The PDK used here is ASAP7 with modified .lib files: the timing, capacitance and power values were changed, while the .lef, .gds and wire RC files are unchanged. All results below are for the modified .lib, and differ from what the original PDK gives.

**src/rtl/mem_port_arbiter.sv**
```systemverilog
// Round-robin owner of the single DRAM burst port, shared by I-cache refill and D-cache refill/write-back.
// Optional burst watchdog is compiled in with `define MEM_ARB_TIMEOUT_EN.
module mem_port_arbiter #(
  parameter int unsigned BURST_LEN  = 8,
  parameter int unsigned GAP_CYCLES = 2,
  parameter int unsigned TIMEOUT    = 255
) (
  input  logic        clk,
  input  logic        reset,
  input  logic        i_req,
  input  logic [31:0] i_addr,
  output logic [31:0] i_data,
  output logic        i_val,
  input  logic        d_req,
  input  logic        d_we,
  input  logic [31:0] d_addr,
  input  logic [31:0] d_wdata,
  output logic [31:0] d_data,
  output logic        d_val,
  output logic        mem_req,
  output logic        mem_we,
  output logic [31:0] mem_addr,
  output logic [31:0] mem_wdata,
  input  logic [31:0] mem_rdata,
  input  logic        mem_val,
  output logic [1:0]  grant,
  output logic        busy,
  output logic        err
);

  localparam int unsigned BEAT_W = $clog2(BURST_LEN) + 1;
  localparam int unsigned GAP_W  = (GAP_CYCLES > 1) ? $clog2(GAP_CYCLES) : 1;
  localparam logic [BEAT_W-1:0] LAST_BEAT = BEAT_W'(BURST_LEN - 1);
  localparam logic [GAP_W-1:0]  GAP_LAST  = GAP_W'((GAP_CYCLES > 0) ? GAP_CYCLES - 1 : 0);

  typedef enum logic [1:0] {
    ST_IDLE  = 2'd0,
    ST_BURST = 2'd1,
    ST_GAP   = 2'd2
  } state_t;

  state_t            r_state;
  state_t            w_next_state;
  logic [1:0]        r_grant;
  logic [1:0]        w_next_grant;
  logic              r_mem_req;
  logic              w_next_mem_req;
  logic              r_mem_we;
  logic              w_next_mem_we;
  logic [31:0]       r_mem_addr;
  logic [31:0]       w_next_mem_addr;
  logic [BEAT_W-1:0] r_beat_cnt;
  logic [BEAT_W-1:0] w_next_beat_cnt;
  logic [GAP_W-1:0]  r_gap_cnt;
  logic [GAP_W-1:0]  w_next_gap_cnt;
  logic              r_last_d;
  logic              w_next_last_d;
  logic              w_pick_d;
  logic              w_end_burst;
  logic              w_beat;
  logic              w_timeout;

  // A beat only counts while a burst is in flight; strays in IDLE/GAP are dropped.
  assign w_beat = (r_state == ST_BURST) && mem_val;

`ifdef MEM_ARB_TIMEOUT_EN
  localparam int unsigned TMO_W = (TIMEOUT > 1) ? $clog2(TIMEOUT) : 1;
  localparam logic [TMO_W-1:0] TMO_LAST = TMO_W'((TIMEOUT > 0) ? TIMEOUT - 1 : 0);

  logic [TMO_W-1:0] r_tmo_cnt;
  logic             r_err;

  // Counts consecutive silent BURST cycles; the last allowed one fires the abort.
  assign w_timeout = (r_state == ST_BURST) && !mem_val && (r_tmo_cnt == TMO_LAST);

  always_ff @(posedge clk) begin
    if (reset || (r_state != ST_BURST) || mem_val || w_timeout) begin
      r_tmo_cnt <= '0;
    end else begin
      r_tmo_cnt <= r_tmo_cnt + TMO_W'(1);
    end
  end

  always_ff @(posedge clk) begin
    if (reset) begin
      r_err <= 1'b0;
    end else begin
      r_err <= w_timeout;
    end
  end

  assign err = r_err;
`else
  logic w_unused_timeout;

  assign w_unused_timeout = (TIMEOUT == 0);
  assign w_timeout        = 1'b0;
  assign err              = 1'b0;
`endif

  // Next-state and registered-output decode.
  always_comb begin
    w_next_state    = r_state;
    w_next_grant    = r_grant;
    w_next_mem_req  = r_mem_req;
    w_next_mem_we   = r_mem_we;
    w_next_mem_addr = r_mem_addr;
    w_next_beat_cnt = r_beat_cnt;
    w_next_gap_cnt  = r_gap_cnt;
    w_next_last_d   = r_last_d;
    w_pick_d        = 1'b0;
    w_end_burst     = 1'b0;

    case (r_state)
      ST_IDLE: begin
        // D wins when alone, or on a tie when I owned the port last.
        w_pick_d = d_req && (!i_req || !r_last_d);
        if (i_req || d_req) begin
          w_next_state    = ST_BURST;
          w_next_mem_req  = 1'b1;
          w_next_grant    = w_pick_d ? 2'b10 : 2'b01;
          w_next_mem_addr = w_pick_d ? d_addr : i_addr;
          w_next_mem_we   = w_pick_d && d_we;
          w_next_last_d   = w_pick_d;
          w_next_beat_cnt = '0;
        end
      end

      ST_BURST: begin
        if (w_beat) begin
          if (r_beat_cnt == LAST_BEAT) begin
            w_end_burst = 1'b1;
          end else begin
            w_next_beat_cnt = r_beat_cnt + BEAT_W'(1);
          end
        end
        if (w_end_burst || w_timeout) begin
          w_next_state    = ST_GAP;
          w_next_mem_req  = 1'b0;
          w_next_mem_we   = 1'b0;
          w_next_grant    = 2'b00;
          w_next_beat_cnt = '0;
          w_next_gap_cnt  = '0;
        end
      end

      ST_GAP: begin
        if (r_gap_cnt == GAP_LAST) begin
          w_next_state   = ST_IDLE;
          w_next_gap_cnt = '0;
        end else begin
          w_next_gap_cnt = r_gap_cnt + GAP_W'(1);
        end
      end

      default: begin
        w_next_state    = ST_IDLE;
        w_next_mem_req  = 1'b0;
        w_next_mem_we   = 1'b0;
        w_next_grant    = 2'b00;
        w_next_beat_cnt = '0;
        w_next_gap_cnt  = '0;
      end
    endcase
  end

  // State and registered outputs; last owner resets to D so I wins the first tie.
  always_ff @(posedge clk) begin
    if (reset) begin
      r_state    <= ST_IDLE;
      r_grant    <= 2'b00;
      r_mem_req  <= 1'b0;
      r_mem_we   <= 1'b0;
      r_mem_addr <= '0;
      r_beat_cnt <= '0;
      r_gap_cnt  <= '0;
      r_last_d   <= 1'b1;
    end else begin
      r_state    <= w_next_state;
      r_grant    <= w_next_grant;
      r_mem_req  <= w_next_mem_req;
      r_mem_we   <= w_next_mem_we;
      r_mem_addr <= w_next_mem_addr;
      r_beat_cnt <= w_next_beat_cnt;
      r_gap_cnt  <= w_next_gap_cnt;
      r_last_d   <= w_next_last_d;
    end
  end

  assign mem_req   = r_mem_req;
  assign mem_we    = r_mem_we;
  assign mem_addr  = r_mem_addr;
  assign grant     = r_grant;
  assign busy      = (r_state != ST_IDLE);

  // Beat strobes and data steer to the owner only; data is shared, valid is not.
  assign i_val     = w_beat && r_grant[0];
  assign d_val     = w_beat && r_grant[1];
  assign i_data    = mem_rdata;
  assign d_data    = mem_rdata;
  assign mem_wdata = (r_grant[1] && r_mem_we) ? d_wdata : 32'd0;

endmodule

```
**config.mk**
```make
export PLATFORM = asap7
export DESIGN_NAME = mem_port_arbiter
export DESIGN_NICKNAME = d
export VERILOG_FILES = /design/src/rtl/mem_port_arbiter.sv
export SDC_FILE = /design/constraint.sdc
export NUM_CORES = 1
export LEC_CHECK = 0
export ABC_AREA = 1
export BUFFER_PORTS_ARGS = -buffer_cell BUFx2_ASAP7_75t_R
export CAP_MARGIN = 15
export CORE_ASPECT_RATIO = 0.5
export CORE_MARGIN = 0.75
export CORE_UTILIZATION = 43
export CORNER = TC
export DETAILED_ROUTE_END_ITERATION = 12
export PLACE_DENSITY = 0.9
export SLEW_MARGIN = 20
export SYNTH_ARGS = -nofsm -noshare
export SYNTH_HDL_FRONTEND = slang
export SYNTH_SLANG_ARGS = --single-unit
export TC_NLDM_LIB_FILES = /design/modified/asap7sc7p5t_AO_RVT_TT_nldm_211120.lib /design/modified/asap7sc7p5t_INVBUF_RVT_TT_nldm_220122.lib /design/modified/asap7sc7p5t_OA_RVT_TT_nldm_211120.lib /design/modified/asap7sc7p5t_SIMPLE_RVT_TT_nldm_211120.lib /design/modified/asap7sc7p5t_SEQ_RVT_TT_nldm_220123.lib
```
**constraint.sdc**
```tcl
# times in ps, capacitances in fF
create_clock -name clk -period 290 [get_ports clk]
set_input_delay 14.5 -clock clk [delete_from_list [all_inputs] [get_ports clk]]
set_output_delay 14.5 -clock clk [all_outputs]
set_load 3 [all_outputs]
```
**asap7_excerpts/config.mk**
```make
# Some lines of asap7/config.mk
# The design's config.mk overrides what is set with ?=.
export DONT_USE_CELLS          = *x1p*_ASAP7* *xp*_ASAP7*
export DONT_USE_CELLS          += SDF* ICG*
export IO_PLACER_H             ?= M4
export IO_PLACER_V             ?= M5
export MIN_ROUTING_LAYER       ?= M2
export MIN_CLK_ROUTING_LAYER   ?= M4
export MAX_ROUTING_LAYER       ?= M7
```
**asap7_excerpts/tech.lef**
```lef
# Some lines of asap7/lef/asap7_tech_1x_201209.lef
LAYER M2
  TYPE ROUTING ;
  DIRECTION HORIZONTAL ;
  WIDTH 0.018 ;
  PITCH 0.045 0.036 ;
END M2
LAYER M3
  TYPE ROUTING ;
  DIRECTION VERTICAL ;
  PITCH 0.036 ;
  WIDTH 0.018 ;
END M3
LAYER M4
  TYPE ROUTING ;
  DIRECTION HORIZONTAL ;
  PITCH 0.048 ;
  WIDTH 0.024 ;
END M4
LAYER M5
  TYPE ROUTING ;
  DIRECTION VERTICAL ;
  PITCH 0.048 ;
  WIDTH 0.024 ;
END M5
LAYER M6
  TYPE ROUTING ;
  DIRECTION HORIZONTAL ;
  PITCH 0.064 ;
  WIDTH 0.032 ;
END M6
LAYER M7
  TYPE ROUTING ;
  DIRECTION VERTICAL ;
  PITCH 0.064 ;
  WIDTH 0.032 ;
  TYPE ROUTING ;
  DIRECTION VERTICAL ;
END M7
# Some lines of asap7/lef/asap7sc7p5t_28_R_1x_220121a.lef
SITE asap7sc7p5t
  CLASS CORE ;
  SIZE 0.054 BY 0.270 ;
END asap7sc7p5t
```
**asap7_excerpts/setRC.tcl**
```tcl
# Some lines of asap7/setRC.tcl
# kohm/um and fF/um, for estimates until the routed wires are extracted.
set_layer_rc -layer M2 -resistance 4.62311E-02 -capacitance 1.84542E-01
set_layer_rc -layer M3 -resistance 3.63251E-02 -capacitance 1.53955E-01
set_layer_rc -layer M4 -resistance 2.03083E-02 -capacitance 1.89434E-01
set_layer_rc -layer M5 -resistance 1.93005E-02 -capacitance 1.71593E-01
set_layer_rc -layer M6 -resistance 1.18619E-02 -capacitance 1.76146E-01
set_layer_rc -layer M7 -resistance 1.25311E-02 -capacitance 1.47030E-01
set_wire_rc -signal -resistance 3.23151E-02 -capacitance 1.73323E-01
set_wire_rc -clock -resistance 5.13971E-02 -capacitance 1.44549E-01
```
**asap7_excerpts/modified/cells.lib**
```liberty
/* modified .lib (not the original values) */
/* An excerpt, not the whole library; the values are the modified ones that the flow read. It holds,
   for a selection of cell families, the type with the most instances after synthesis (run 1). Some
   cells of the worst setup path after synthesis (run 1) are included. Delay tables are given for
   some arcs of that path, cut to the rows and columns near its slews and loads. The other tables
   are samples, cut to their first index points. All files have the units and conditions of the
   first. Everything else is left out. */
/* /design/modified/asap7sc7p5t_AO_RVT_TT_nldm_211120.lib (modified) */
library (asap7sc7p5t_AO_RVT_TT_nldm_211120) {
  delay_model : table_lookup;
  capacitive_load_unit (1,ff);
  leakage_power_unit : "1pW";
  time_unit : "1ps";
  voltage_unit : "1V";
  nom_voltage : 0.7;
  lu_table_template (delay_template_7x7_x1) {
    variable_1 : input_net_transition;
    variable_2 : total_output_net_capacitance;
  }
  cell (AOI21x1_ASAP7_75t_R) {
    area : 0.11664;
    leakage_power () {
      value : 144.733;
    }
    pin (Y) {
      direction : output;
      function : "(!A1 * !B) + (!A2 * !B)";
      timing () {
        related_pin : "A2";
        timing_sense : negative_unate;
        timing_type : combinational;
        cell_rise (delay_template_7x7_x1) {
          index_1 ("5, 10, 20");
          index_2 ("0.36, 0.72, 1.44");
          values ( \
            "10.315, 11.9965, 15.3065", \
            "11.9398, 13.6009, 16.9518", \
            "14.5888, 16.5161, 20.0885" \
          );
        }
      }
    }
    pin (A1) {
      direction : input;
      capacitance : 1.1904;
      rise_capacitance : 1.17575;
      fall_capacitance : 1.1904;
    }
    pin (A2) {
      direction : input;
      capacitance : 1.03072;
      rise_capacitance : 1.03072;
      fall_capacitance : 1.02984;
    }
    pin (B) {
      direction : input;
      capacitance : 1.21378;
      rise_capacitance : 1.21378;
      fall_capacitance : 1.21167;
    }
  }
}
/* /design/modified/asap7sc7p5t_INVBUF_RVT_TT_nldm_220122.lib (modified) */
library (asap7sc7p5t_INVBUF_RVT_TT_nldm_211120) {
  lu_table_template (delay_template_7x7_x1) {
    variable_1 : input_net_transition;
    variable_2 : total_output_net_capacitance;
  }
  power_lut_template (power_template_7x7_x1) {
    variable_1 : input_transition_time;
    variable_2 : total_output_net_capacitance;
  }
  cell (BUFx2_ASAP7_75t_R) {
    area : 0.0729;
    leakage_power () {
      value : 85.9484;
    }
    pin (Y) {
      direction : output;
      function : "A";
      timing () {
        related_pin : "A";
        timing_sense : positive_unate;
        timing_type : combinational;
        cell_rise (delay_template_7x7_x1) {
          index_1 ("5, 10, 20");
          index_2 ("1.44, 2.88");
          values ( \
            "14.0541, 16.8057", \
            "15.5293, 18.2231", \
            "18.2103, 20.9223" \
          );
        }
      }
      internal_power () {
        related_pin : "A";
        rise_power (power_template_7x7_x1) {
          index_1 ("5, 10");
          index_2 ("1.44, 2.88");
          values ( \
            "0.179007, 0.187567", \
            "0.175252, 0.183102" \
          );
        }
      }
    }
    pin (A) {
      direction : input;
      capacitance : 0.566336;
      rise_capacitance : 0.566336;
      fall_capacitance : 0.566284;
    }
  }
  cell (INVx1_ASAP7_75t_R) {
    area : 0.04374;
    leakage_power () {
      value : 50.6472;
    }
    pin (Y) {
      direction : output;
      function : "!A";
      timing () {
        related_pin : "A";
        timing_sense : negative_unate;
        timing_type : combinational;
        cell_fall (delay_template_7x7_x1) {
          index_1 ("40, 80, 160");
          index_2 ("1.44, 2.88");
          values ( \
            "25.3081, 34.9081", \
            "33.6794, 47.1392", \
            "44.3592, 62.999" \
          );
        }
      }
    }
    pin (A) {
      direction : input;
      capacitance : 0.613729;
      rise_capacitance : 0.613729;
      fall_capacitance : 0.613451;
    }
  }
}
/* /design/modified/asap7sc7p5t_OA_RVT_TT_nldm_211120.lib (modified) */
library (asap7sc7p5t_OA_RVT_TT_nldm_211120) {
  lu_table_template (delay_template_7x7_x1) {
    variable_1 : input_net_transition;
    variable_2 : total_output_net_capacitance;
  }
  cell (OA21x2_ASAP7_75t_R) {
    area : 0.10206;
    leakage_power () {
      value : 202.717;
    }
    pin (Y) {
      direction : output;
      function : "(A1 * B) + (A2 * B)";
      timing () {
        related_pin : "A1";
        timing_sense : positive_unate;
        timing_type : combinational;
        cell_rise (delay_template_7x7_x1) {
          index_1 ("5, 10, 20");
          index_2 ("1.44, 2.88");
          values ( \
            "27.9764, 32.8679", \
            "29.9936, 34.8818", \
            "34.3842, 39.1982" \
          );
        }
      }
    }
    pin (A1) {
      direction : input;
      capacitance : 0.743277;
      rise_capacitance : 0.733174;
      fall_capacitance : 0.743277;
    }
    pin (A2) {
      direction : input;
      capacitance : 0.783754;
      rise_capacitance : 0.782458;
      fall_capacitance : 0.783754;
    }
    pin (B) {
      direction : input;
      capacitance : 0.767356;
      rise_capacitance : 0.767356;
      fall_capacitance : 0.757249;
    }
  }
}
/* /design/modified/asap7sc7p5t_SIMPLE_RVT_TT_nldm_211120.lib (modified) */
library (asap7sc7p5t_SIMPLE_RVT_TT_nldm_211120) {
  lu_table_template (delay_template_7x7_x1) {
    variable_1 : input_net_transition;
    variable_2 : total_output_net_capacitance;
  }
  power_lut_template (power_template_7x7_x1) {
    variable_1 : input_transition_time;
    variable_2 : total_output_net_capacitance;
  }
  cell (AND3x1_ASAP7_75t_R) {
    area : 0.08748;
    leakage_power () {
      value : 103.783;
    }
    pin (Y) {
      direction : output;
      function : "(A * B * C)";
      timing () {
        related_pin : "A";
        timing_sense : positive_unate;
        timing_type : combinational;
        cell_rise (delay_template_7x7_x1) {
          index_1 ("5, 10, 20");
          index_2 ("0.72, 1.44, 2.88");
          values ( \
            "20.37, 23.8876, 29.9034", \
            "21.5751, 25.1367, 31.0834", \
            "24.2405, 27.6998, 33.7051" \
          );
        }
      }
      internal_power () {
        related_pin : "C";
        rise_power (power_template_7x7_x1) {
          index_1 ("5, 10");
          index_2 ("0.72, 1.44, 2.88");
          values ( \
            "0.0624974, 0.0652236, 0.0681538", \
            "0.0604422, 0.0630435, 0.0659913" \
          );
        }
      }
    }
    pin (A) {
      direction : input;
      capacitance : 0.55437;
      rise_capacitance : 0.553756;
      fall_capacitance : 0.55437;
    }
    pin (B) {
      direction : input;
      capacitance : 0.519834;
      rise_capacitance : 0.519834;
      fall_capacitance : 0.508635;
    }
    pin (C) {
      direction : input;
      capacitance : 0.519153;
      rise_capacitance : 0.519153;
      fall_capacitance : 0.50692;
    }
  }
  cell (NAND2x1_ASAP7_75t_R) {
    area : 0.08748;
    leakage_power () {
      value : 91.2355;
    }
    pin (Y) {
      direction : output;
      function : "(!A) + (!B)";
      timing () {
        related_pin : "B";
        timing_sense : negative_unate;
        timing_type : combinational;
        cell_rise (delay_template_7x7_x1) {
          index_1 ("20, 40");
          index_2 ("1.44, 2.88, 5.76, 11.52");
          values ( \
            "15.2697, 20.6129, 31.0769, 51.949", \
            "20.4862, 27.1964, 38.0527, 58.7876" \
          );
        }
        cell_fall (delay_template_7x7_x1) {
          index_1 ("20, 40");
          index_2 ("0.72, 1.44, 2.88");
          values ( \
            "9.29638, 11.929, 16.1486", \
            "11.7424, 15.3783, 21.0821" \
          );
        }
      }
    }
    pin (A) {
      direction : input;
      capacitance : 0.990183;
      rise_capacitance : 0.990183;
      fall_capacitance : 0.953971;
    }
    pin (B) {
      direction : input;
      capacitance : 0.990331;
      rise_capacitance : 0.988843;
      fall_capacitance : 0.990331;
    }
  }
  cell (NOR2x1_ASAP7_75t_R) {
    area : 0.08748;
    leakage_power () {
      value : 93.5516;
    }
    pin (Y) {
      direction : output;
      function : "(!A * !B)";
      timing () {
        related_pin : "B";
        timing_sense : negative_unate;
        timing_type : combinational;
        cell_rise (delay_template_7x7_x1) {
          index_1 ("20, 40");
          index_2 ("5.76, 11.52");
          values ( \
            "40.4629, 67.9817", \
            "48.5202, 76.1098" \
          );
        }
      }
    }
    pin (A) {
      direction : input;
      capacitance : 1.00136;
      rise_capacitance : 0.963743;
      fall_capacitance : 1.00136;
    }
    pin (B) {
      direction : input;
      capacitance : 1.01718;
      rise_capacitance : 1.01718;
      fall_capacitance : 1.01471;
    }
  }
  cell (OR3x1_ASAP7_75t_R) {
    area : 0.08748;
    leakage_power () {
      value : 88.9079;
    }
    pin (Y) {
      direction : output;
      function : "(A) + (B) + (C)";
      timing () {
        related_pin : "A";
        timing_sense : positive_unate;
        timing_type : combinational;
        cell_rise (delay_template_7x7_x1) {
          index_1 ("5, 10, 20");
          index_2 ("0.72, 1.44");
          values ( \
            "14.5021, 17.8378", \
            "16.3286, 19.658", \
            "19.4624, 22.7999" \
          );
        }
      }
    }
    pin (A) {
      direction : input;
      capacitance : 0.774877;
      rise_capacitance : 0.774877;
      fall_capacitance : 0.77213;
    }
    pin (B) {
      direction : input;
      capacitance : 0.724511;
      rise_capacitance : 0.709683;
      fall_capacitance : 0.724511;
    }
    pin (C) {
      direction : input;
      capacitance : 0.724886;
      rise_capacitance : 0.708675;
      fall_capacitance : 0.724886;
    }
  }
  cell (TIELOx1_ASAP7_75t_R) {
    area : 0.04374;
    leakage_power () {
      value : 1.67215;
    }
    pin (L) {
      direction : output;
      function : "0";
    }
  }
  cell (XOR2x2_ASAP7_75t_R) {
    area : 0.16038;
    leakage_power () {
      value : 210.58;
    }
    pin (Y) {
      direction : output;
      function : "(A * !B) + (!A * B)";
      timing () {
        related_pin : "A";
        timing_sense : positive_unate;
        timing_type : combinational;
        when : "!B";
        cell_rise (delay_template_7x7_x1) {
          index_1 ("5, 10, 20");
          index_2 ("1.44, 2.88");
          values ( \
            "22.6214, 26.4579", \
            "23.806, 27.6399", \
            "26.0026, 29.8185" \
          );
        }
      }
    }
    pin (A) {
      direction : input;
      capacitance : 0.985296;
      rise_capacitance : 0.897887;
      fall_capacitance : 0.985296;
    }
    pin (B) {
      direction : input;
      capacitance : 1.04007;
      rise_capacitance : 1.04007;
      fall_capacitance : 1.03184;
    }
  }
}
/* /design/modified/asap7sc7p5t_SEQ_RVT_TT_nldm_220123.lib (modified) */
library (asap7sc7p5t_SEQ_RVT_TT_nldm_220123) {
  lu_table_template (delay_template_7x7) {
    variable_1 : input_net_transition;
    variable_2 : total_output_net_capacitance;
  }
  power_lut_template (passive_power_template_7x1) {
    variable_1 : input_transition_time;
  }
  cell (DFFHQNx1_ASAP7_75t_R) {
    area : 0.2916;
    leakage_power () {
      value : 147.032;
    }
    pin (QN) {
      direction : output;
      function : "IQN";
      timing () {
        related_pin : "CLK";
        timing_sense : non_unate;
        timing_type : rising_edge;
        cell_rise (delay_template_7x7) {
          index_1 ("5, 10");
          index_2 ("2.88, 5.76");
          values ( \
            "57.3071, 70.0824", \
            "58.9707, 71.7443" \
          );
        }
      }
    }
    pin (CLK) {
      direction : input;
      capacitance : 0.474736;
      rise_capacitance : 0.474467;
      fall_capacitance : 0.474736;
      internal_power () {
        when : "(!D * !QN)";
        fall_power (passive_power_template_7x1) {
          index_1 ("5, 10");
          values ( \
            "0.355779, 0.353651" \
          );
        }
      }
    }
    pin (D) {
      direction : input;
      capacitance : 0.558822;
      rise_capacitance : 0.558822;
      fall_capacitance : 0.555706;
    }
    ff (IQN,IQNN) {
      clocked_on : "CLK";
      next_state : "!D";
    }
  }
}
```
Results with the modified .lib:
; Cells and area after synthesis (run 1), for the excerpt's cell types
[synth_cells_by_type]
columns = cell_type, n, area_um2
row1 = BUFx2, 87, 6.342
row2 = AND3x1, 68, 5.949
row3 = INVx1, 46, 2.012
row4 = DFFHQNx1, 44, 12.830
row5 = OA21x2, 34, 3.470
row6 = OR3x1, 34, 2.974
row7 = NAND2x1, 19, 1.662
row8 = AOI21x1, 10, 1.166
row9 = XOR2x2, 3, 0.481
row10 = NOR2x1, 3, 0.262
row11 = TIELOx1, 1, 0.044
row12 = other types (9), 85, 8.792
row13 = total, 434, 45.985

; Worst setup path after synthesis (run 1), arc by arc
; No wires, ideal clock.
[synth_path_start]
kind = register to register
launch_clk_at_ps = 0.0
[synth_path_arcs]
columns = cell_type, pins, edge_in_out, input_slew_ps, fanout, output_load_fF, cell_delay_ps
row1 = DFFHQNx1, CLK to QN, rise to rise, 0.0, 4, 3.49, 58.4
row2 = INVx1, A to Y, rise to fall, 40.5, 2, 2.01, 29.2
row3 = NOR2x1, B to Y, fall to rise, 32.4, 7, 6.06, 46.9
row4 = NAND2x1, A to Y, rise to fall, 71.6, 3, 3.27, 25.0
row5 = NAND2x1, B to Y, fall to rise, 28.8, 4, 3.96, 27.5
row6 = NAND2x1, B to Y, rise to fall, 38.0, 1, 1.03, 13.0
row7 = AOI21x1, A2 to Y, fall to rise, 15.3, 1, 0.56, 14.3
[synth_path_end]
arrival_time_ps = 214.3
t_required_ps = 269.9
setup_slack_ps = 55.7

Results with the modified .lib:
==> metrics.md, run 1 <==
| Metric | Value |
|---|---|
| First-pass GRT wire length | 1770 um |
| GRT Util Overall | 9.619% |
| Multi-input logic area | 24.03 um2 |
| Synth warnings | 1 |
| GRT overflow | 0 |
| Netlist Area Pre-Place | 45.99 um2 |
| Clk pwr share | 30.3% |
| Max-cap violations | 0 |
| H-tree levels | 2 |
| Least-Margin Pin Slew | 111.2 ps |
| Area delta synth->final | 20.61% |
| Drt wl/cell | 1.937 um |
| CP Max Fanout | 34 |
| Critical path data arrival time | 303 ps |
| Switching part of the total | 36.61% |
| 1st-iter DRT viols | 61 |
| Setup TNS | 0 ps |
| Initial Utilization | 44.93% |
| Core area | 102.4 um2 |
| Register share of total power | 30.1% |
| Max Fclk | 3.741 GHz |
| Drt drc | 0 |
| Final WS setup | 22.68 ps |
| Post-synthesis sequential area ratio | 27.90% |
| PwrDens | 7862 nW/um2 |
| Tcrit/Tclk final | 92.18% |
| Vias | 3,840 |
| Area after DPL | 54.15 um2 |
| Synth Register Bits | 44 |
| Comb power frac | 39.6% |
| Yosys cell types | 20 |
| Pin count of the biggest net entering global routing | 36 |
| Placed cell count | 578 |
| Crit end category | flop |
| Via density per instance | 6.520 |
| Clock Latency Late Sink | 46 ps |
| Pins Over Slew Limit | 0 |
| Port bufs | 172 |
| Reg2Reg Setup Slack | 23 ps |
| Setup repair after global routing missed its margin | no |
| Vias in the first global route | 3,850 |
| CP required | 325 ps |
| Final worst path period need | 267.3 ps |
| Internal Power | 0.2763 mW |
| Pleak | 41.70 nW |
| Reg clk slew, reported paths | 21 ps |
| Worst min-delay path class | in2reg |
| Filler cells | 573 |
| Diode count | 0 |
| Die extent in y | 8.812 um |
| Num ports | 270 |
| Mean Syn Cell Area | 0.1060 um2 |
| Antenna violation net count after detailed routing | 0 |
| Clock tree buffer depth | 2 |
| Peak VDD IR | 3.387 mV |
| CP Launch Type | flop |
| Non-filler cells, final | 589 |
| Share of layout cells above drive strength 1 | 56.98% |
| Worst hold stages | 3 |
| TritonCTS Buffers | 5 |
| NetSw | 0.1597 mW |
| Slew headroom | 65.26% |
| CP Class | reg2reg |
| TritonRoute pass-1 iters | 4 |
| Clock Skews | 2.784 ps |
| Clock Sinks | 44 |
| Root Buffer Master | BUFx4 |
| Final GP Congestion | 0.5933 |
| Final setup viols | 0 |
| Final instance area | 55.46 um2 |
| Dpl ws | 30.18 ps |
| Die X | 16.12 um |
| R2r worst-path depth | 6 |
| Nets | 670 |
| Post-synthesis cell count | 434 |
| Rows | 26 |
| Final Hold Viols | 0 |
| Synth Net Count | 568 |
| Status | complete, no violations |
| DP HPWL | 922.6 um |
| Sequential cell area | 12.83 um2 |
| TritonCTS clock tree | done |
| DIE AREA | 142.1 um2 |
| Final wirelength | 1141 um |
[logic make-up after synthesis]
logic type | after synthesis | share of synthesized area [%]
and+or+nand+nor | 203 | 41.12
buffers and inverters | 139 | 19.75
AOI/OAI and AO/OA | 44 | 10.08
DFF | 44 | 27.90
xor gates and xnor gates | 3 | 1.046
other | 1 | 0.09512
[synthesized netlist by cell type]
library cell | instances | area [um2]
OR4x1 | 1 | 0.1021
OR3x1 | 34 | 2.974
BUFx6f | 3 | 0.4374
INVx5 | 2 | 0.2041
DFFHQNx1 | 44 | 12.83
AOI21x1 | 10 | 1.166
BUFx3 | 1 | 0.08748
NOR2x2 | 2 | 0.2916
NAND2x1 | 19 | 1.662
NOR2x1 | 3 | 0.2624
XOR2x2 | 3 | 0.4811
INVx1 | 46 | 2.012
OR2x2 | 1 | 0.08748
AND3x1 | 68 | 5.949
NAND3x1 | 6 | 0.9623
BUFx2 | 87 | 6.342
AND2x4 | 10 | 1.458
AND2x2 | 59 | 5.161
TIELOx1 | 1 | 0.04374
OA21x2 | 34 | 3.470
[cells in the final DEF, fill, tap and decap left out, drive strengths merged]
cell type / instances
BUF: 194
AND2: 69
AND3: 68
INV: 48
DFFHQN: 44
OA21: 34
OR3: 34
NAND2: 19
AOI21: 10
NAND3: 6
NOR2: 5
XOR2: 3
OR4: 1
OR2: 1
TIELO: 1
[power by group through the flow]
stage                     Sequential, mW  Clock (mW)  Combinational, mW
after floorplan                    0.135           0              0.151
after global placement             0.135           0              0.171
after detailed placement           0.136           0              0.172
after CTS                          0.131       0.134              0.174
after global routing               0.132       0.139              0.182
final                              0.131       0.132              0.173
[registers in the layout, indices dropped and copies added, names as in the netlist]
signal	flops
mem_addr	32
r_gap_cnt	1
r_state	2
mem_req	1
grant	2
r_last_d	1
mem_we	1
r_beat_cnt	4
[worst max-delay path, stage by stage, from the launching register on]
cell and delay [ps]:
DFFHQNx1 67, AND2x4 30, INVx5 13, NOR2x2 20, BUFx3 45, OA21x2 51, AND2x2 19
[path summary, 6_finish.rpt]
kind,startpoint,end
max,r_state[0],mem_addr[19]
max reg2reg,r_state[0],mem_addr[19]
min,reset,r_gap_cnt
min reg2reg,mem_req,mem_req
[final cells by class]
| class | instances | share of cell area, % |
|---|---|---|
| well taps | 52 | 2.734 |
| flip-flops and latches | 44 | 23.13 |
| clock buffers | 8 | 1.972 |
| tie cells | 1 | 0.07886 |
| repair buffers | 186 | 24.74 |
| inverters | 48 | 4.022 |
| multi-input cells | 250 | 43.32 |
[routing by layer]
metal	global-route usage [%]	wire length, um
M3	18.50	486
M5	5.845	129
M2	19.53	410
M4	3.166	113
M7	0	0
M6	0.2287	1
[through the flow]
step / util [%] / hold slack, ps / power (mW)
after CTS: 54.19 / 10.78 / 0.4392
after global routing: 54.19 / 11.16 / 0.4531
after global placement: 52.91 / 29.09 / 0.3057
after detailed placement: 52.91 / 29.09 / 0.3080
final: 54.19 / 10.94 / 0.4360
after floorplan: - / 25.70 / 0.2862
[what timing repair did]
| action | 4_1_cts | 5_1_grt |
|---|---|---|
| setup buffers | 0 | 0 |
| endpoints found under the hold margin | 6 | 0 |
| hold buffers | 3 | 0 |
| gates resized for setup | 0 | 0 |
No activity file was read; power rests on OpenSTA's default activity.
==> inputs of run 2 (changes only) <==
--- a/config.mk
+++ b/config.mk
@@ -10,10 +10,10 @@
 export CAP_MARGIN = 15
 export CORE_ASPECT_RATIO = 0.5
 export CORE_MARGIN = 0.75
-export CORE_UTILIZATION = 43
+export CORE_UTILIZATION = 39
 export CORNER = TC
 export DETAILED_ROUTE_END_ITERATION = 12
-export PLACE_DENSITY = 0.9
+export PLACE_DENSITY = 0.84
 export SLEW_MARGIN = 20
 export SYNTH_ARGS = -nofsm -noshare
 export SYNTH_HDL_FRONTEND = slang
Results with the modified .lib:
==> run 2 against run 1 <==
  * Total power decreased by 5.8%
  * Global-route usage decreased by 1.1 points
  * Clock-buffer cell count decreased by 1
  * Critical path depth unchanged
  * Via count decreased by 1.2%
  * Sequential share of layout area increased by 0.055 points
  * Critical endpoint is now mem_addr[29]
  * Routed wire length decreased by 3.9%
  * Combinational power about the same
==> metrics.md, run 2 (synthesized netlist as in run 1, its figures left out) <==
| Metric | Value |
|---|---|
| First-pass GRT wire length | 1727 um (-2.4%) |
| TritonCTS Buffers | 5 (unchanged) |
| Clock Sinks | 44 (unchanged) |
| Worst Hold Slack | 10.38 ps (-0.5598 ps) |
| Peak VDD IR | 3.132 mV (-7.5%) |
| Nets | 670 (unchanged) |
| Status | complete, no violations |
| Core area | 115.9 um2 (+13%) |
| Tcrit/Tclk final | 91.28% (-0.90 points) |
| Least-Margin Pin Slew | 108.6 ps (-2.571 ps) |
| Final setup viols | 0 (unchanged) |
| GRT Util Overall | 8.546% (-1.1 points) |
| Final worst path period need | 264.7 ps (-2.607 ps) |
| DP HPWL | 872.6 um (-5.4%) |
| Setup bufs post-CTS | 0 (unchanged) |
| Max-cap violations | 0 (unchanged) |
| Drt wl/cell | 1.850 um (-4.5%) |
| Pins Over Slew Limit | 0 (unchanged) |
| Port bufs | 172 (unchanged) |
| Final instance area | 55.33 um2 (-0.24%) |
| CP Max Fanout | 34 (unchanged) |
| Crit end category | flop |
| Antenna violation net count after detailed routing | 0 (unchanged) |
| 1st-iter DRT viols | 46 (-25%) |
| Util after Layout | 47.72% (-6.5 points) |
| Area delta synth->final | 20.32% |
| Clock tree buffer depth | 2 (unchanged) |
| Die extent in y | 9.178 um (+4.2%) |
| Share of layout cells above drive strength 1 | 56.98% (unchanged) |
| Final GP Congestion | 0.5570 (-6.1%) |
| Diode count | 0 (unchanged) |
| Final Hold Viols | 0 (unchanged) |
| TritonCTS clock tree | done |
| Final wirelength | 1097 um (-3.9%) |
| H-tree levels | 2 (unchanged) |
| Rows | 28 (+7.7%) |
| Pin count of the biggest net entering global routing | 35 (-2.8%) |
| Die X | 16.86 um (+4.5%) |
| Area after DPL | 54.27 um2 (+0.22%) |
| CP Class | reg2reg |
| Root Buffer Master | BUFx4 |
| Hold buffers post-CTS | 3 (unchanged) |
| Clock Latency Late Sink | 46 ps (about the same) |
| TritonRoute pass-1 iters | 2 (-2) |
| CP Launch Type | flop |
| Pleak | 41.46 nW (-0.58%) |
| Critical path data arrival time | 300 ps (-3 ps) |
| Slew headroom | 66.06% (+0.80 points) |
| Vias | 3,794 (-1.2%) |
| Num ports | 270 (unchanged) |
| Via density per instance | 6.398 (-1.9%) |
| Max FFs per register | 32 (unchanged) |
| PwrDens | 7423 nW/um2 (-5.6%) |
| GRT overflow | 0 (unchanged) |
| Clock Skews | 2.712 ps (-0.07194 ps) |
| Worst min-delay path class | in2reg |
| Setup TNS | 0 ps (unchanged) |
| Max Fclk | 3.778 GHz (+0.98%) |
| Vias in the first global route | 3,754 (-2.5%) |
| Drt drc | 0 (unchanged) |
| Leading cell type in the layout, fill and taps excluded | BUFx2 |
| Most frequent cells in the layout | 176 x BUFx2, 68 x AND3x1, 59 x AND2x2 |
| Setup repair after global routing missed its margin | no |
| Initial Utilization | 39.66% (-5.3 points) |
| CTS resizes | 0 (unchanged) |
| Reg clk slew, reported paths | 21 ps (about the same) |
| Power Total | 0.4107 mW (-5.8%) |
| DIE AREA | 154.7 um2 (+8.9%) |
| CP required | 326 ps (about the same) |
[run 2: path summary, 6_finish.rpt]
check	from	end	slack, ps	cells after the start
max	r_state[1]	mem_addr[29]	25	6
min	reset	r_beat_cnt[1]	10	3
max reg2reg	r_state[1]	mem_addr[29]	25	6
min reg2reg	grant[1]	grant[1]	75	3
[run 2: critical path, stage by stage, from the launching register on]
cell,delay [ps]
DFFHQNx1,66
AND2x4,27
INVx5,13
NOR2x2,19
BUFx3,44
OA21x2,51
AND2x2,19
[run 2: area by class of cell]
class | count | area [um2]
Clock buffer | 7 | 0.7582
Clock inverter | 1 | 0.08748
Fill cell | 656 | 60.61
Inverter | 48 | 2.231
Multi-Input combinational cell | 250 | 24.03
Sequential cell | 44 | 12.83
Tap cell | 56 | 1.633
Tie cell | 1 | 0.04374
Timing Repair Buffer | 186 | 13.72
[run 2: report_power, final]
part | internal, mW | switching [mW]
clock network | 0.0488 | 0.0587
registers | 0.125 | 0.00599
logic | 0.0773 | 0.0948
[run 2: stage by stage]
step | setup slack [ps] | std cells
final | 25.29 | 593
after global routing | 18.84 | 593
after CTS | 32.10 | 593
after detailed placement | 32.92 | 582
after global placement | 35.92 | 582
after floorplan | 55.66 | 434
[run 2: per-layer routing]
metal | routed length, um | vias to the layer above | part of all wire, % | GRT usage, %
M2 | 402 | 1806 | 37 | 17.68
M3 | 491 | 252 | 45 | 16.45
M5 | 98 | 9 | 8.9 | 4.489
M1 | - | 1518 | - | -
M7 | 0 | - | 0 | 0
M6 | 1 | 0 | 0.091 | 0.1284
M4 | 103 | 209 | 9.4 | 2.946
==> inputs of run 3 (changes only) <==
--- a/config.mk
+++ b/config.mk
@@ -8,12 +8,15 @@
 export ABC_AREA = 1
 export BUFFER_PORTS_ARGS = -buffer_cell BUFx2_ASAP7_75t_R
 export CAP_MARGIN = 15
+export CELL_PAD_IN_SITES_DETAIL_PLACEMENT = 0
+export CELL_PAD_IN_SITES_GLOBAL_PLACEMENT = 1
 export CORE_ASPECT_RATIO = 0.5
 export CORE_MARGIN = 0.75
-export CORE_UTILIZATION = 39
+export CORE_UTILIZATION = 30
 export CORNER = TC
+export CTS_BUF_LIST = BUFx4_ASAP7_75t_R
 export DETAILED_ROUTE_END_ITERATION = 12
-export PLACE_DENSITY = 0.84
+export PLACE_DENSITY = 0.91
 export SLEW_MARGIN = 20
 export SYNTH_ARGS = -nofsm -noshare
 export SYNTH_HDL_FRONTEND = slang
Results with the modified .lib:
==> run 3 against run 2 <==
  * Highest routed layer unchanged
  * Hold slack lost 5.8 ps
  * Setup slack lost 8.8 ps
  * Clock-buffer cell count shrank 1
  * Cell area shrank 0.21%
  * Total power shrank 1.9%
  * First-iteration DRC count grew 50%
  * Routed wire length grew 2.3%
  * Via count grew 1.1%
==> metrics.md, run 3 (synthesized netlist as in run 1, its figures left out) <==
| Metric | Value |
|---|---|
| Status | complete, no violations |
| Reg clk slew, reported paths | 22 ps (about the same) |
| Multi-input logic area | 24.03 um2 (unchanged) |
| Antenna violation net count after detailed routing | 0 (unchanged) |
| Initial Utilization | 30.42% (-9.2 points) |
| Slowest cell on the critical path | DFFHQNx1 |
| Critical path data arrival time | 309 ps (+8 ps) |
| Setup TNS | 0 ps (unchanged) |
| Final setup viols | 0 (unchanged) |
| Crit path buf inv count | 2 (unchanged) |
| Leading cell type in the layout, fill and taps excluded | BUFx2 |
| Area delta synth->final | 20.07% |
| CP Max Fanout | 34 (unchanged) |
| Final wirelength | 1122 um (+2.3%) |
| Pin count of the biggest net entering global routing | 35 (unchanged) |
| TritonCTS Buffers | 5 (unchanged) |
| Die extent in y | 10.26 um (+12%) |
| Final worst path period need | 273.5 ps (+8.773 ps) |
| Hold buffers post-CTS | 2 (-1) |
| Filler cells | 819 (+25%) |
| Util after Layout | 36.53% (-11 points) |
| Setup bufs post-CTS | 0 (unchanged) |
| Drt wl/cell | 1.876 um (+1.4%) |
| Critical-path cell list | AND2x4 > INVx5 > NOR2x2 > BUFx3 > OA21x2 > AND2x2 |
| CP Class | reg2reg |
| Port bufs | 172 (unchanged) |
| Most frequent cells in the layout | 174 x BUFx2, 68 x AND3x1, 59 x AND2x2 |
| Die X | 19.01 um (+13%) |
| Diode count | 0 (unchanged) |
| GRT Util Overall | 6.821% (-1.7 points) |
| PwrDens | 7294 nW/um2 (-1.7%) |
| Worst min-delay path class | in2reg |
| Max FFs per register | 32 (unchanged) |
| Non-filler cells, final | 598 (+0.84%) |
| Via density per instance | 6.413 (+0.24%) |
| GR Util M4 | 2.908% (-0.037 points) |
| Core area | 151.2 um2 (+30%) |
| Power Total | 0.4028 mW (-1.9%) |
| DIE AREA | 194.9 um2 (+26%) |
| H-tree levels | 2 (unchanged) |
| Drt drc | 0 (unchanged) |
| 1st-iter DRT viols | 69 (+50%) |
| Clock Latency Late Sink | 46 ps (about the same) |
| Slew headroom | 63.85% (-2.2 points) |
| Worst Hold Slack | 4.539 ps (-5.842 ps) |
| CP Launch Type | flop |
| Tcrit/Tclk final | 94.30% (+3.0 points) |
| Pleak | 41.15 nW (-0.75%) |
| Critical path's top delay family | simple AND/OR/NAND/NOR gates |
| Least-Margin Pin Slew | 115.7 ps (+7.077 ps) |
| Final GP Congestion | 0.5533 (-0.66%) |
| Max-cap violations | 0 (unchanged) |
| CTS resizes | 0 (unchanged) |
| TritonRoute pass-1 iters | 3 (+1) |
| Num ports | 270 (unchanged) |
| Max Fclk | 3.657 GHz (-3.2%) |
| Rows | 32 (+14%) |
| Clock Sinks | 44 (unchanged) |
| CP required | 325 ps (about the same) |
| GRT overflow | 0 (unchanged) |
| Crit path largest cell delay | 66 ps (about the same) |
| M3 usage | 14.12% (-2.3 points) |
| Crit end category | flop |
| Clock tree buffer depth | 2 (unchanged) |
| Dpl ws | 30.43 ps (-2.485 ps) |
| Sequential cell area | 12.83 um2 (unchanged) |
| Final instance area | 55.21 um2 (-0.21%) |
| Share of layout cells above drive strength 1 | 56.74% (-0.24 points) |
| First-pass GRT wire length | 1704 um (-1.3%) |
| GR peak layer | M3 |
| Clock Skews | 2.988 ps (+0.2762 ps) |
| Setup repair after global routing missed its margin | no |
| Pins Over Slew Limit | 0 (unchanged) |
| TritonCTS clock tree | done |
| DP HPWL | 868.4 um (-0.48%) |
| Root Buffer Master | BUFx4 |
| Area after DPL | 54.33 um2 (+0.11%) |
| Nets | 667 (-0.45%) |
| Vias | 3,835 (+1.1%) |
| M2 usage | 13.39% (-4.3 points) |
| Placed cell count | 588 (+1.0%) |
| Final Hold Viols | 0 (unchanged) |
| Vias in the first global route | 3,804 (+1.3%) |
| Final WS setup | 16.52 ps (-8.773 ps) |
| Peak VDD IR | 1.686 mV (-46%) |
run 3: worst register-to-register path: cells and delay by family, from the launching register on:
| kind | cells | stage delay [ps] |
|---|---|---|
| buffers and inverters | 2 | 53 |
| and+or+nand+nor | 3 | 68 |
| AOI/OAI and AO/OA | 1 | 75 |
| DFF | 1 | 66 |
run 3: routing by layer:
layer | routed length (um) | up-vias
M1 | - | 1512
M2 | 407 | 1857
M3 | 509 | 260
M4 | 114 | 185
M5 | 90 | 21
M6 | 2 | 0
M7 | 0 | -
run 3: final cells by class:
type,instances,area share [%]
Sequential cell,44,23.24
Tie cell,1,0.07922
Multi-Input combinational cell,250,43.52
Timing Repair Buffer,183,24.40
Inverter,48,4.040
Clock inverter,2,0.2377
Tap cell,64,3.380
Clock buffer,6,1.109
run 3: worst paths after layout:
path | startpoint | endpoint | slack, ps | cells after the start
max reg2reg | r_state[0] | mem_addr[30] | 17 | 6
min reg2reg | r_gap_cnt | r_gap_cnt | 75 | 3
max | r_state[0] | mem_addr[30] | 17 | 6
min | d_we | mem_we | 5 | 4
run 3: report_power, final:
part | switching [mW] | internal [mW]
Sequential | 0.00574 | 0.125
Clock | 0.0601 | 0.0402
Combinational | 0.0952 | 0.0763
